--- config.mk ---
export PLATFORM = asap7
export DESIGN_NAME = rsa_timing_probe
export DESIGN_NICKNAME = d
export VERILOG_FILES = /design/src/rtl/rsa_probe_pkg.sv /design/src/rtl/rsa_probe_stats.sv /design/src/rtl/rsa_timing_probe.sv
export SDC_FILE = /design/constraint.sdc
export NUM_CORES = 1
export LEC_CHECK = 0
export BUFFER_PORTS_ARGS = -buffer_cell BUFx4_ASAP7_75t_R
export CORE_ASPECT_RATIO = 1.75
export CORE_MARGIN = 2
export CORE_UTILIZATION = 60
export CORNER = TC
export CTS_CLUSTER_SIZE = 16
export DETAILED_ROUTE_END_ITERATION = 6
export GPL_ROUTABILITY_DRIVEN = 0
export PLACE_DENSITY_LB_ADDON = 0.05
export SYNTH_ARGS = -nofsm -noshare
export SYNTH_HDL_FRONTEND = slang
export SYNTH_SLANG_ARGS = --single-unit
--- constraint.sdc ---
# times in ps, capacitances in fF
create_clock -name clk -period 695 [get_ports clk]
set_input_delay 139 -clock clk [delete_from_list [all_inputs] [get_ports clk]]
set_output_delay 139 -clock clk [all_outputs]
set_load 2 [all_outputs]
--- src/rtl/rsa_probe_pkg.sv ---
// Shared types and default parameters for the RSA decrypt timing probe.
package rsa_probe_pkg;

  localparam int unsigned WIDTH_DEF   = 8;
  localparam int unsigned CNT_W_DEF   = 16;
  localparam int unsigned REP_W_DEF   = 8;
  localparam int unsigned TIMEOUT_DEF = 32'h0000_FFFF;

  typedef enum logic [2:0] {
    IDLE,
    LAUNCH,
    WAIT,
    GAP,
    REPORT
  } state_e;

endpackage

--- src/rtl/rsa_probe_stats.sv ---
// Latency statistics accumulator: min/max/saturating total plus result consistency.
module rsa_probe_stats
  import rsa_probe_pkg::*;
#(
  parameter int unsigned WIDTH = WIDTH_DEF,
  parameter int unsigned CNT_W = CNT_W_DEF,
  parameter int unsigned REP_W = REP_W_DEF
) (
  input  logic                   clk,
  input  logic                   rst_n,
  input  logic                   clear_i,
  input  logic                   update_i,
  input  logic [CNT_W-1:0]       lat_i,
  input  logic [WIDTH-1:0]       m_i,
  output logic [CNT_W-1:0]       min_o,
  output logic [CNT_W-1:0]       max_o,
  output logic [CNT_W+REP_W-1:0] total_o,
  output logic [WIDTH-1:0]       m_o,
  output logic                   mismatch_o
);

  localparam int unsigned TOT_W = CNT_W + REP_W;

  logic [CNT_W-1:0] min_q, max_q;
  logic [TOT_W-1:0] total_q;
  logic [WIDTH-1:0] m_q;
  logic             mismatch_q;
  logic             seen_q;
  logic [TOT_W:0]   sum_c;

  // One extra bit catches the carry so the total can clamp at all ones.
  assign sum_c = {1'b0, total_q} + (TOT_W+1)'(lat_i);

  always_ff @(posedge clk or negedge rst_n) begin
    if (!rst_n) begin
      min_q      <= '1;
      max_q      <= '0;
      total_q    <= '0;
      m_q        <= '0;
      mismatch_q <= 1'b0;
      seen_q     <= 1'b0;
    end else if (clear_i) begin
      min_q      <= '1;
      max_q      <= '0;
      total_q    <= '0;
      m_q        <= '0;
      mismatch_q <= 1'b0;
      seen_q     <= 1'b0;
    end else if (update_i) begin
      if (lat_i < min_q) min_q <= lat_i;
      if (lat_i > max_q) max_q <= lat_i;
      total_q <= sum_c[TOT_W] ? '1 : sum_c[TOT_W-1:0];
      if (!seen_q) begin
        m_q    <= m_i;
        seen_q <= 1'b1;
      end else if (m_i != m_q) begin
        mismatch_q <= 1'b1;
      end
    end
  end

  assign min_o      = min_q;
  assign max_o      = max_q;
  assign total_o    = total_q;
  assign m_o        = m_q;
  assign mismatch_o = mismatch_q;

endmodule

--- src/rtl/rsa_timing_probe.sv ---
// Drives repeated start/finish handshakes on the decrypt core and reports latency stats.
module rsa_timing_probe
  import rsa_probe_pkg::*;
#(
  parameter int unsigned WIDTH   = WIDTH_DEF,
  parameter int unsigned CNT_W   = CNT_W_DEF,
  parameter int unsigned REP_W   = REP_W_DEF,
  parameter int unsigned TIMEOUT = TIMEOUT_DEF
) (
  input  logic                   clk,
  input  logic                   rst_n,
  input  logic                   cmd_valid_i,
  output logic                   cmd_ready_o,
  input  logic [WIDTH-1:0]       cmd_c_i,
  input  logic [REP_W-1:0]       cmd_reps_i,
  output logic                   tgt_start_o,
  output logic [WIDTH-1:0]       tgt_c_o,
  input  logic                   tgt_finish_i,
  input  logic [WIDTH-1:0]       tgt_m_i,
  output logic                   res_valid_o,
  input  logic                   res_ready_i,
  output logic [CNT_W-1:0]       res_min_o,
  output logic [CNT_W-1:0]       res_max_o,
  output logic [CNT_W+REP_W-1:0] res_total_o,
  output logic [WIDTH-1:0]       res_m_o,
  output logic                   res_mismatch_o,
  output logic                   res_timeout_o
);

  state_e           state_q, state_d;
  logic [CNT_W-1:0] cnt_q, cnt_d;
  logic [REP_W-1:0] reps_left_q, reps_left_d;
  logic [WIDTH-1:0] tgt_c_q, tgt_c_d;
  logic             tgt_start_q, tgt_start_d;
  logic             cmd_ready_q, cmd_ready_d;
  logic             res_valid_q, res_valid_d;
  logic             timeout_q, timeout_d;
  logic             stats_clear_c, stats_update_c;
  logic [CNT_W-1:0] lat_c;

  assign lat_c = cnt_q + CNT_W'(1);

  always_ff @(posedge clk or negedge rst_n) begin
    if (!rst_n) begin
      state_q     <= IDLE;
      cnt_q       <= '0;
      reps_left_q <= '0;
      tgt_c_q     <= '0;
      tgt_start_q <= 1'b0;
      cmd_ready_q <= 1'b1;
      res_valid_q <= 1'b0;
      timeout_q   <= 1'b0;
    end else begin
      state_q     <= state_d;
      cnt_q       <= cnt_d;
      reps_left_q <= reps_left_d;
      tgt_c_q     <= tgt_c_d;
      tgt_start_q <= tgt_start_d;
      cmd_ready_q <= cmd_ready_d;
      res_valid_q <= res_valid_d;
      timeout_q   <= timeout_d;
    end
  end

  // Registered outputs are computed from the next state so they line up with it.
  always_comb begin
    state_d        = state_q;
    cnt_d          = cnt_q;
    reps_left_d    = reps_left_q;
    tgt_c_d        = tgt_c_q;
    tgt_start_d    = 1'b0;
    res_valid_d    = res_valid_q;
    timeout_d      = timeout_q;
    stats_clear_c  = 1'b0;
    stats_update_c = 1'b0;

    case (state_q)
      IDLE: begin
        if (cmd_valid_i) begin
          tgt_c_d       = cmd_c_i;
          reps_left_d   = (cmd_reps_i == '0) ? REP_W'(1) : cmd_reps_i;
          timeout_d     = 1'b0;
          stats_clear_c = 1'b1;
          tgt_start_d   = 1'b1;
          state_d       = LAUNCH;
        end
      end
      LAUNCH: begin
        cnt_d   = '0;
        state_d = WAIT;
      end
      WAIT: begin
        if (tgt_finish_i) begin
          stats_update_c = 1'b1;
          reps_left_d    = reps_left_q - REP_W'(1);
          if (reps_left_q == REP_W'(1)) begin
            res_valid_d = 1'b1;
            state_d     = REPORT;
          end else begin
            state_d = GAP;
          end
        end else if (lat_c == CNT_W'(TIMEOUT)) begin
          timeout_d   = 1'b1;
          res_valid_d = 1'b1;
          state_d     = REPORT;
        end else begin
          cnt_d = lat_c;
        end
      end
      GAP: begin
        // A level-style finish must drop before the core is relaunched.
        if (!tgt_finish_i) begin
          tgt_start_d = 1'b1;
          state_d     = LAUNCH;
        end
      end
      REPORT: begin
        if (res_ready_i) begin
          res_valid_d = 1'b0;
          state_d     = IDLE;
        end
      end
      default: state_d = IDLE;
    endcase

    cmd_ready_d = (state_d == IDLE);
  end

  rsa_probe_stats #(
    .WIDTH (WIDTH),
    .CNT_W (CNT_W),
    .REP_W (REP_W)
  ) u_stats (
    .clk        (clk),
    .rst_n      (rst_n),
    .clear_i    (stats_clear_c),
    .update_i   (stats_update_c),
    .lat_i      (lat_c),
    .m_i        (tgt_m_i),
    .min_o      (res_min_o),
    .max_o      (res_max_o),
    .total_o    (res_total_o),
    .m_o        (res_m_o),
    .mismatch_o (res_mismatch_o)
  );

  assign cmd_ready_o   = cmd_ready_q;
  assign tgt_start_o   = tgt_start_q;
  assign tgt_c_o       = tgt_c_q;
  assign res_valid_o   = res_valid_q;
  assign res_timeout_o = timeout_q;

endmodule

==> results list, run 1 <==
* Global-route wire length before repair: 4.225 mm
- Of the synthesized area, sequential elements account for 35.36%.
- For this run, the share of the core covered by cells in the final layout is 71.34%.
- Port Buffers: 105
- STA classifies the critical path endpoint as a flop.
- The number of slew-limit violations in the final report was 0.
- Area share of the leading cell type in the synthesized netlist: 35.36%
- Via count of the first global-routing pass: 8,114
* Worst-Skew Late Latency: 70 ps
- The pre-antenna-repair detailed-routing pass consisted of 4 iterations.
- RSZ-0062 raised after global routing: no
- Hold crit path type: reg -> reg
- The H-tree generated during clock tree synthesis spans 3 levels.
- After detailed routing, the average wire length per cell comes to 2.335 um.
- After detailed routing, the number of remaining DRC violations is 0.
- Flop pwr share: 30.7%
- Number of setup violations in the final report: 0
- Wires add up to 2.711 mm.
- At the pin with the least slew margin, the transition time is 219.9 ps.
- The number of antenna diodes in the final layout is 0.
* Area inside the core boundary: 182.8 um^2
* Cts hold-fix bufs: 0
- The internal portion of the total power is 0.0005032 W.
- The floorplan has 66 rows.
- Leakage power of the design: 107.3 nW
* Vias: 8,813
- For this run, the leading register cell type out of synthesis is DFFASRHQNx1_ASAP7_75t_R.
* Type of the worst setup path: reg -> reg
- Number of CTS-inserted buffers: 9
- Clock tree from TritonCTS: built
- Setup TNS after final layout: 0 ps
- Maximum fanout encountered on the critical timing path: 13
* Vert. Die Dim: 22.12 um
- Worst-case clock skew: 6.379 ps
* Root buffer cell: BUFx4_ASAP7_75t_R
- Counting flops and latches in the post-synthesis netlist gives 105.
- In this run the cell area of the synthesized design comes to 112.6 um^2.
- Effective utilization at floorplan: 61.57%
- Global routing used 10.14% of the available tracks.
- During I/O placement, the number of pins put on the boundary was 106.
* Status: finished clean
- The detail route stage leaves a number of antenna-violating nets equal to 0.
- Ratio of total power to cell area: 6641 nW/um^2
- Max-cap violations in this run came to 0.
- Fill cell total of the finished layout: 1,068
- The final-report hold violation count is 0.
* Proportion of synthesized flip-flops having asynchronous set or reset: 100.0%
- Post-synth top area cell: DFFASRHQNx1_ASAP7_75t_R
- Die Span X: 14.35 um
- STA puts the critical path data arrival time at 692 ps.
- For this run, the number of Yosys warnings is 1.
* Maximum root-to-sink buffer count: 2
- Share of power burned in the clock network: 11.8%
* Maximum number of pins on one net before global-route repair: 72
- Via density per instance: 7.591
- Clock-pin transition on the worst setup and hold timing paths: 31 ps
* Required time at the worst-slack endpoint: 759 ps
- The post-route netlist has 32.75% of its cells at a drive strength greater than 1.
- Number of clock sinks: 105
- Sum of overflow across all layers after global routing: 0
- Synthesis produced 841 cells.
- In this run the tightest slew margin relative to its limit is 31.29%.
- Synthesis-to-layout area growth: 15.87%
* Top post-synthesis cells by area: DFFASRHQNx1_ASAP7_75t_R 35%, XNOR2x2_ASAP7_75t_R 6.4%, AO21x1_ASAP7_75t_R 6.4%
- VDD sags by at most 3289 uV.
* Launching element type of the critical path: flop
- Final period util: 90.36%
- Derived from the worst setup path, the maximum achievable clock frequency is 1.592 GHz.
* Mean cell area of the mapped netlist: 0.1339 um^2
- Die outline area: 317.5 um^2
* Combinational group share of total power: 57.5%
- Starting DRT DRC Count: 256
- The worst path in the final design needs a cycle of 628.0 ps, including I/O delays and setup.
- The analysis attributes to net switching a power of 0.0003628 W.
* DPL Wire Length: 2.067 mm
- Final net count: 1,056
- In this run, post-CTS repair resized a total of 0 instances.
- Post-CTS setup-driven buffer insertion count: 0
- Of the total power, the share spent switching nets is 41.89%.
- The synthesized netlist contains 46 unique library cells.
-- worst max-delay path, stage by stage (launching register included) --
cell and delay [ps]:
DFFASRHQNx1_ASAP7_75t_R 98, OR3x1_ASAP7_75t_R 76, AND2x2_ASAP7_75t_R 50, INVx1_ASAP7_75t_R 22, FAx1_ASAP7_75t_R 36, FAx1_ASAP7_75t_R 42, INVx1_ASAP7_75t_R 19, MAJx2_ASAP7_75t_R 34
AOI221x1_ASAP7_75t_R 21, OR3x1_ASAP7_75t_R 27, AO21x1_ASAP7_75t_R 27, OAI21x1_ASAP7_75t_R 30, AND2x2_ASAP7_75t_R 52, OR5x1_ASAP7_75t_R 51, OA211x2_ASAP7_75t_R 36
-- logic make-up (layout without fill, tap and decap cells) --
family | count (synthesis) | after routing | share of synthesized area [%]
buf+inv | 167 | 251 | 8.224
flops | 105 | 105 | 35.36
compound gates | 267 | 267 | 26.84
other cells | 1 | 105 | 0.03886
simple gates | 232 | 232 | 19.84
fa+ha+maj | 13 | 13 | 1.710
xor+xnor | 56 | 56 | 7.991
-- power by group through the flow --
stage               combinational, W  clock [W]  sequential, W
finish                      0.000498   0.000102       0.000266
global route                0.000520   0.000108       0.000270
CTS                         0.000499   0.000103       0.000266
detailed placement          0.000498          0       0.000270
global placement            0.000495          0       0.000269
floorplan                   0.000391          0       0.000259
-- registers in the layout (all words and copies together) (netlist names), 3 cells and up --
signal	cells
u_stats.total_o	24
cnt_q	16
tgt_c_o	8
state_q	3
reps_left_q	8
u_stats.max_o	16
u_stats.min_o	16
u_stats.m_o	8
-- worst paths after layout --
check | from | end | slack [ps] | cells after the start
setup / recovery | cnt_q[1] | u_stats.total_o[18] | 67 | 14
hold / removal | u_stats.total_o[23] | u_stats.total_o[23] | 56 | 1
setup reg to reg | cnt_q[1] | u_stats.total_o[18] | 67 | 14
hold reg to reg | u_stats.total_o[23] | u_stats.total_o[23] | 56 | 1
max in group asynchronous | rst_n | u_stats.min_o[15] | 471 | 2
min in group asynchronous | rst_n | tgt_c_o[1] | 94 | 1
-- synthesized netlist by cell type, types with 9 or more instances --
cell,count
AO221x1_ASAP7_75t_R,10
XNOR2x2_ASAP7_75t_R,45
INVx1_ASAP7_75t_R,118
NAND2x1_ASAP7_75t_R,25
BUFx2_ASAP7_75t_R,31
NOR2x1_ASAP7_75t_R,17
AO32x1_ASAP7_75t_R,16
XOR2x2_ASAP7_75t_R,10
NOR3x1_ASAP7_75t_R,9
AOI21x1_ASAP7_75t_R,12
AO21x1_ASAP7_75t_R,82
MAJx2_ASAP7_75t_R,10
AND3x1_ASAP7_75t_R,32
DFFASRHQNx1_ASAP7_75t_R,105
OAI21x1_ASAP7_75t_R,36
OA211x2_ASAP7_75t_R,12
BUFx3_ASAP7_75t_R,11
OR2x2_ASAP7_75t_R,9
OA21x2_ASAP7_75t_R,60
AND2x2_ASAP7_75t_R,39
OR3x1_ASAP7_75t_R,46
OR4x1_ASAP7_75t_R,36
-- stage by stage --
stage                     cell area (um^2)  instances   power, W  setup WS [ps]  hold slack, ps
after floorplan                      117.1        945  0.0006499          119.1           54.70
after global placement               128.7       1145  0.0007642          82.31           56.30
after detailed placement             128.7       1145  0.0007680          76.92           57.44
after CTS                            130.4       1161  0.0008674          69.97           55.90
after global routing                 130.4       1161  0.0008973          49.69           56.82
final                                130.4       1161  0.0008662          67.02           55.64
-- final cells by class --
class / count / area [um^2] / share of cell area, %
clock buffers: 11 / 1.327 / 1.017
clock inverters: 5 / 0.4374 / 0.3353
inverters: 119 / 5.220 / 4.002
multi-input cells: 568 / 63.47 / 48.66
flip-flops and latches: 105 / 39.80 / 30.52
well taps: 132 / 3.849 / 2.951
tie cells: 105 / 4.593 / 3.521
repair buffers: 116 / 11.74 / 8.998
-- cells in the final DEF (no fill, tap or decap), types with 4 or more instances in the layout --
| cell type | instances |
|---|---|
| AO32x1_ASAP7_75t_R | 16 |
| TIEHIx1_ASAP7_75t_R | 105 |
| OR5x1_ASAP7_75t_R | 4 |
| XOR2x2_ASAP7_75t_R | 10 |
| NAND2x1_ASAP7_75t_R | 25 |
| OAI21x1_ASAP7_75t_R | 36 |
| NOR2x1_ASAP7_75t_R | 17 |
| OA211x2_ASAP7_75t_R | 12 |
| XNOR2x2_ASAP7_75t_R | 45 |
| OR3x1_ASAP7_75t_R | 46 |
| NOR3x1_ASAP7_75t_R | 9 |
| INVx1_ASAP7_75t_R | 118 |
| OA21x2_ASAP7_75t_R | 60 |
| BUFx3_ASAP7_75t_R | 10 |
| AOI211x1_ASAP7_75t_R | 7 |
| DFFASRHQNx1_ASAP7_75t_R | 105 |
| AND3x1_ASAP7_75t_R | 32 |
| OR4x1_ASAP7_75t_R | 36 |
| AOI21x1_ASAP7_75t_R | 12 |
| AND4x1_ASAP7_75t_R | 8 |
| OR2x2_ASAP7_75t_R | 9 |
| AND2x2_ASAP7_75t_R | 39 |
| MAJx2_ASAP7_75t_R | 10 |
| AO221x1_ASAP7_75t_R | 10 |
| AO21x1_ASAP7_75t_R | 82 |
| BUFx4_ASAP7_75t_R | 114 |
| AOI22x1_ASAP7_75t_R | 8 |
-- per-layer routing --
layer	wire [um]	up-vias	global-route usage [%]	share of wire [%]
M7	0	-	0	0
M4	291	76	3.033	11
M2	865	4954	20.36	32
M5	74	0	2.223	2.7
M6	0	0	0	0
M1	-	3204	-	-
M3	1479	579	23.10	55
No activity file was read; power rests on OpenSTA's default activity.
==> run 2, diff against run 1 <==
--- a/config.mk
+++ b/config.mk
@@ -8,7 +8,7 @@
 export BUFFER_PORTS_ARGS = -buffer_cell BUFx4_ASAP7_75t_R
 export CORE_ASPECT_RATIO = 1.75
 export CORE_MARGIN = 2
-export CORE_UTILIZATION = 60
+export CORE_UTILIZATION = 58
 export CORNER = TC
 export CTS_CLUSTER_SIZE = 16
 export DETAILED_ROUTE_END_ITERATION = 6
==> run 2 against run 1 <==
Clock-buffer cell count rose by 2. First-iteration DRC count up 8.6%. Via count down 0.50%. Clock skew shrank 1.2 ps. Power down 0.51%. Core utilization is 2.5 points lower. Register-to-register slack improved by 4 ps. Critical path depth up 1. Sequential power barely moved. Combinational power decreased by 0.8%. Global-route usage fell by 0.14 points. Sequential cell count stayed put.
==> results list, run 2 (synthesized netlist as in run 1, its figures left out) <==
- The run finished with clean final reports.
* Maximum level of the CTS H-tree: 3
- After clock tree synthesis, the clock-pin slew on the worst setup and hold paths is 30 ps.
- In this run the worst path has a maximum fanout of 13.
- CP cell instances: INVx1 > AO21x1 > AND2x2 > INVx1 > FAx1 > FAx1 > INVx1 > MAJx2 > AOI221x1 > OR3x1 > AO21x1 > OAI21x1 > AND2x2 > OR5x1 > OA211x2
- In this run the power density over the cells is 6604 nW/um^2.
- STA puts the critical path data required time at 748 ps.
* Root buffer cell: BUFx4_ASAP7_75t_R
- Final net count: 1,057
- The HPWL after detailed placement is 2.080 mm.
- Worst Slack Setup Final: 71.42 ps
- Via density per instance: 7.534
- Clock tree synthesis inserted a total of 9 buffers.
* Critical Path Slowest Stage Cell: DFFASRHQNx1_ASAP7_75t_R
- Final period util: 89.72%
* Number of rows created at floorplan: 67
* Final antenna diode count: 0
- Number of setup violations in the final report: 0
- The library cell used most frequently in the layout, excluding fill and tap cells, is INVx1_ASAP7_75t_R.
- Post-CTS sizing: 0
* Crit. End Element: flop
- The via count of the first global-routing pass is 7,928.
* Port Buffers: 105
- The final-report hold violation count was 0.
- Cts hold-fix bufs: 0
- Fraction of layout instances using a drive strength above 1: 32.82%
- Summed over all layers, the routed wires come to 2.722 mm.
- At the placement stage, the worst setup path has a slack of 80.42 ps.
- After detailed routing, the average wire length per cell comes to 2.338 um.
- Clock skew on the completed layout was measured at 5.225 ps.
* Leakage power of the design: 107.3 nW
- Relative to the synthesized area, the layout overhead comes to 15.92%.
- For flop-to-flop paths, the worst setup slack is 71 ps.
* Max-slew violation total from the final report: 0
- The worst pin sits at a relative slew slack of 33.15%.
- Reg2Reg Depth: 15
- Final Power: 0.0008618 W
- VDD sags by at most 3293 uV.
- Top-level port count: 106
- For this run, design rule violations remaining after detail routing come to 0.
* Data arrival at the endpoint of the critical path: 677 ps
- TritonCTS built the clock tree.
* End of the worst register-to-register path: u_stats.total_o[18]
- On the worst path, the slowest cell contributes a delay of 99 ps.
- Tightest Pin Transition: 213.9 ps
- Hold crit path type: reg -> reg
* RSZ-0062 raised after global routing: no
- Fill cell total of the finished layout: 1,071
- After clock tree synthesis, the setup repair step added 0 buffers.
- Number of max-cap violations: 0
- The routed layout has 8,769 vias.
- For hold timing, the worst endpoint is u_stats.total_o[23].
* Number of clock sinks: 105
* Maximum root-to-sink buffer count: 2
* Area of the multi-input gates: 63.47 um^2
- The detailed router finished its first iteration with 278 violations.
- Startpoint of the worst-slack reg-to-reg timing path: cnt_q[0]
- The first detailed-routing pass ran for 4 iterations.
* Tot GR Track Use: 9.993%
* Worst-Skew Late Latency: 70 ps
- Die Span X: 14.53 um
* Peak clock frequency supported by timing: 1.604 GHz
* Maximum number of pins on one net before global-route repair: 66
* Worst Hold Launch: u_stats.total_o[23]
* Sum of overflow across all layers after global routing: 0
* Register area: 39.80 um^2
- The cell family contributing the most delay on the critical path is simple AND/OR/NAND/NOR gates.
- Time the final worst path needs with I/O delays and setup: 623.6 ps
* Area inside the core boundary: 189.5 um^2
- After routing, the total negative slack on setup checks comes to 0 ps.
* Die outline area: 325.9 um^2
* Highest-count cells in the layout ignoring fill and taps: 118 x INVx1_ASAP7_75t_R, 114 x BUFx4_ASAP7_75t_R, 105 x DFFASRHQNx1_ASAP7_75t_R, 105 x TIEHIx1_ASAP7_75t_R, 82 x AO21x1_ASAP7_75t_R
- The die is 22.43 um tall.
- The number of buffers and inverters on the critical path is 3.
* Detail Route Antenna Nets: 0
- The critical path is of the reg -> reg type.
- Critical path's most frequent cell: INVx1_ASAP7_75t_R
- Along the worst hold path, the cell count comes to 1.
- STA classifies the critical path startpoint as a flop.
- Effective utilization at floorplan: 59.40%
- Global-route wire length before repair: 4.232 mm
- Max FFs per register: 24
==> run 2: through the flow <==
step | util (%) | std cells | hold WS [ps] | area [um^2]
final | 68.86 | 1164 | 56.00 | 130.5
after global routing | 68.86 | 1164 | 57.37 | 130.5
after CTS | 68.86 | 1164 | 55.79 | 130.5
after detailed placement | 67.94 | 1148 | 57.19 | 128.8
after global placement | 67.94 | 1148 | 56.55 | 128.8
after floorplan | - | 945 | 54.70 | 117.1
==> run 2: power by group <==
part,internal [W],total [W],switching (W)
clock network,0.0000404,0.000101,0.0000602
registers,0.000216,0.000267,0.0000510
logic,0.000248,0.000494,0.000246
==> run 2: worst max-delay path by stage <==
stage	startpoint	endpoint	slack [ps]	depth (start not counted)
floorplan	cnt_q[1]	u_stats.total_o[18]	119	18
global placement	cnt_q[0]	u_stats.total_o[0]	83	15
detailed placement	cnt_q[0]	u_stats.total_o[0]	80	15
CTS	cnt_q[0]	u_stats.total_o[18]	75	15
global route	cnt_q[0]	u_stats.total_o[18]	42	15
finish	cnt_q[0]	u_stats.total_o[18]	71	15
==> run 2: worst reg2reg max path: cells and delay by family, from the launching register on <==
kind	cells	stage delay (ps)
flops	1	99
buf+inv	3	87
simple gates	4	163
fa+ha+maj	3	113
compound gates	5	146
==> run 2: area by class of cell <==
class                           instances  area share, %
Clock buffer                           13          1.128
Multi-Input combinational cell        568          48.64
Inverter                              119          4.000
Sequential cell                       105          30.50
Tap cell                              134          2.994
Timing Repair Buffer                  117          9.017
Tie cell                              105          3.520
Clock inverter                          3         0.2011
==> run 2: per-layer routing <==
metal	wire (um)	vias to the layer above	track usage, %
M1	-	3205	-
M2	884	4938	20.49
M3	1487	550	22.11
M4	283	74	3.338
M5	65	2	2.206
M6	2	0	0
M7	0	-	0
==> run 3, diff against run 2 <==
--- a/config.mk
+++ b/config.mk
@@ -8,7 +8,7 @@
 export BUFFER_PORTS_ARGS = -buffer_cell BUFx4_ASAP7_75t_R
 export CORE_ASPECT_RATIO = 1.75
 export CORE_MARGIN = 2
-export CORE_UTILIZATION = 58
+export CORE_UTILIZATION = 30
 export CORNER = TC
 export CTS_CLUSTER_SIZE = 16
 export DETAILED_ROUTE_END_ITERATION = 6
==> run 3 against run 2 <==
Power grew 4.8%. Combinational power increased by 3%. Critical endpoint unchanged. Core utilization decreased by 33 points. Critical path type unchanged. Worst setup slack improved by 20 ps. Via count fell by 0.44%. First-iteration DRC count decreased by 41%. Non-clock buffer count increased by 1. Largest cell class unchanged. Sequential cell count did not move. Maximum frequency up 3.3%. Clock power is 27% higher. Die area increased by 69%. Final area rose by 1.8%.
==> results list, run 3 (synthesized netlist as in run 1, its figures left out) <==
- Setup repair after global routing left no endpoint under its margin.
- Tightest Pin Transition: 222.4 ps
* Hold WS: 57.42 ps
- Maximum resistive drop on vdd: 2005 uV
- Cts hold-fix bufs: 0
* Max FFs per register: 24
* Die Span X: 18.64 um
- The flow ran to the end, and the final reports show no timing, DRC or antenna violations.
- The worst setup path is launched from a flop.
* Synthesis-to-layout area growth: 17.98%
- Setup violations remaining at the end of the flow were counted as 0.
- Maximum root-to-sink buffer count: 2
- Tot GR Track Use: 7.243%
- Gates resized during post-CTS repair numbered 0.
* Post-placement worst setup slack: 90.87 ps
- Crit. End Element: flop
- In this run the post-CTS setup repair buffer count came out at 0.
- The initial utilization of the core area, before any placement, comes to 30.42%.
- Worst-case clock skew: 4.398 ps
* Root buffer cell: BUFx8_ASAP7_75t_R
- The first global-routing pass estimated 4.904 mm of wire.
- The analysis attributes to cell leakage a power of 108.5 nW.
* Final hold violations: 0
- Starting DRT DRC Count: 164
- Maximum fanout encountered on the critical timing path: 13
- Hold crit path type: reg -> reg
* Sum of overflow across all layers after global routing: 0
- Time the final worst path needs with I/O delays and setup: 603.5 ps
- Worst-Skew Late Latency: 59 ps
- Adding up every negative setup slack in the final design gives 0 ps.
- The final route contains 8,730 vias.
* Number of rows created at floorplan: 94
- Total routed wire length on the M2 layer: 1.300 mm
* Drt pass-1 iters: 3
* Most common library cell in the layout ignoring fill and taps: INVx1_ASAP7_75t_R
- Peak clock frequency supported by timing: 1.657 GHz
* Maximum number of pins on one net before global-route repair: 62
- DRT Wirelength: 3.335 mm
- Via density per instance: 7.167
- TritonCTS built the clock tree.
- Number of max-cap violations: 0
* Worst Slack Setup Final: 91.48 ps
- Final Power: 0.0009033 W
* Highest-count cells in the layout ignoring fill and taps: 118 x INVx1_ASAP7_75t_R, 105 x DFFASRHQNx1_ASAP7_75t_R, 105 x TIEHIx1_ASAP7_75t_R, 105 x BUFx4_ASAP7_75t_R, 82 x AO21x1_ASAP7_75t_R
- Ratio of total power to cell area: 6802 nW/um^2
- The count of nets left with antenna violations once routing finished came out at 0.
* Number of clock sinks: 105
- In this run the tightest slew margin relative to its limit is 30.49%.
- During I/O placement, the number of pins put on the boundary was 106.
* Routed len/inst: 2.738 um
- Number of CTS-inserted buffers: 9
- Clock-pin slew was measured on the worst setup and hold paths at 20 ps.
- DPL Wire Length: 2.481 mm
- The number of slew-limit violations in the final report came to 0.
* Fraction of layout instances using a drive strength above 1: 32.82%
- The core region is 370.0 um^2.
- Final period util: 86.84%
- Counting the fill cells in the layout gives 1,895.
- At the end of the flow, the number of nets in the layout was 1,058.
* Maximum level of the CTS H-tree: 3
- Remaining routing DRC violations: 0
- Wire segments on M3 add up to 1.729 mm in the final route.
- Final antenna diode count: 0
- Required time at the worst-slack endpoint: 735 ps
- The count of buffers added on input and output ports is 105.
- Die outline area: 552.3 um^2
- Detail Route M4 WL: 249 um
* Via count of the first global-routing pass: 7,994
- The die is 29.63 um tall.
- At the worst endpoint, the arrival time is 644 ps.
- Type of the worst setup path: reg -> reg
run 3: cell types whose count changed in the layout (fill, tap and decap cells not counted), sizes merged:
| cell | change |
|---|---|
| BUF | +2 |
| INV | -2 |
run 3: metal layers:
metal / global-route usage (%) / up-vias
M6: 0 / 0
M3: 15.67 / 353
M1: - / 3207
M7: 0 / -
M5: 1.543 / 4
M2: 15.53 / 5135
M4: 2.250 / 31
run 3: worst max-delay path: stages, from the launching register on:
cell and delay, ps:
DFFASRHQNx1_ASAP7_75t_R 95, INVx1_ASAP7_75t_R 36, AO21x1_ASAP7_75t_R 23, AND2x2_ASAP7_75t_R 32
INVx1_ASAP7_75t_R 19, FAx1_ASAP7_75t_R 43, FAx1_ASAP7_75t_R 39, INVx1_ASAP7_75t_R 20
MAJx2_ASAP7_75t_R 31, AOI221x1_ASAP7_75t_R 20, OR3x1_ASAP7_75t_R 42, AO21x1_ASAP7_75t_R 28
OAI21x1_ASAP7_75t_R 40, AND2x2_ASAP7_75t_R 52, OR5x1_ASAP7_75t_R 33, OA211x2_ASAP7_75t_R 26
run 3: layout make-up:
type | instances | area (um^2) | area share (%)
Multi-Input combinational cell | 568 | 63.47 | 47.79
Sequential cell | 105 | 39.80 | 29.97
Timing Repair Buffer | 118 | 11.85 | 8.925
Tap cell | 188 | 5.482 | 4.128
Inverter | 119 | 5.220 | 3.930
Tie cell | 105 | 4.593 | 3.458
Clock buffer | 14 | 2.304 | 1.735
Clock inverter | 1 | 0.08748 | 0.06587
run 3: worst paths after layout:
kind                                           from                   to  slack, ps  cells past startpoint
worst max-delay path                       cnt_q[1]  u_stats.total_o[18]         91                     15
max in group asynchronous                     rst_n   u_stats.total_o[5]        462                      2
worst min-delay path            u_stats.total_o[23]  u_stats.total_o[23]         57                      1
worst max register to register             cnt_q[1]  u_stats.total_o[18]         91                     15
worst min register to register  u_stats.total_o[23]  u_stats.total_o[23]         57                      1
min in group asynchronous                     rst_n           tgt_c_o[6]        107                      1
run 3: power breakdown:
part / internal, W / switching (W) / leakage (nW) / total [W]
clock: 0.0000646 / 0.0000636 / 3.24 / 0.000128
sequential: 0.000217 / 0.0000498 / 16.6 / 0.000267
combinational: 0.000250 / 0.000258 / 88.7 / 0.000508
total: 0.000532 / 0.000371 / 108 / 0.000903
run 3: through the flow:
| stage | utilization (%) | instances | area (um^2) |
|---|---|---|---|
| after global placement | 35.24 | 1203 | 130.4 |
| after detailed placement | 35.24 | 1203 | 130.4 |
| after floorplan | - | 945 | 117.1 |
| final | 35.89 | 1218 | 132.8 |
| after global routing | 35.89 | 1218 | 132.8 |
| after CTS | 35.89 | 1218 | 132.8 |
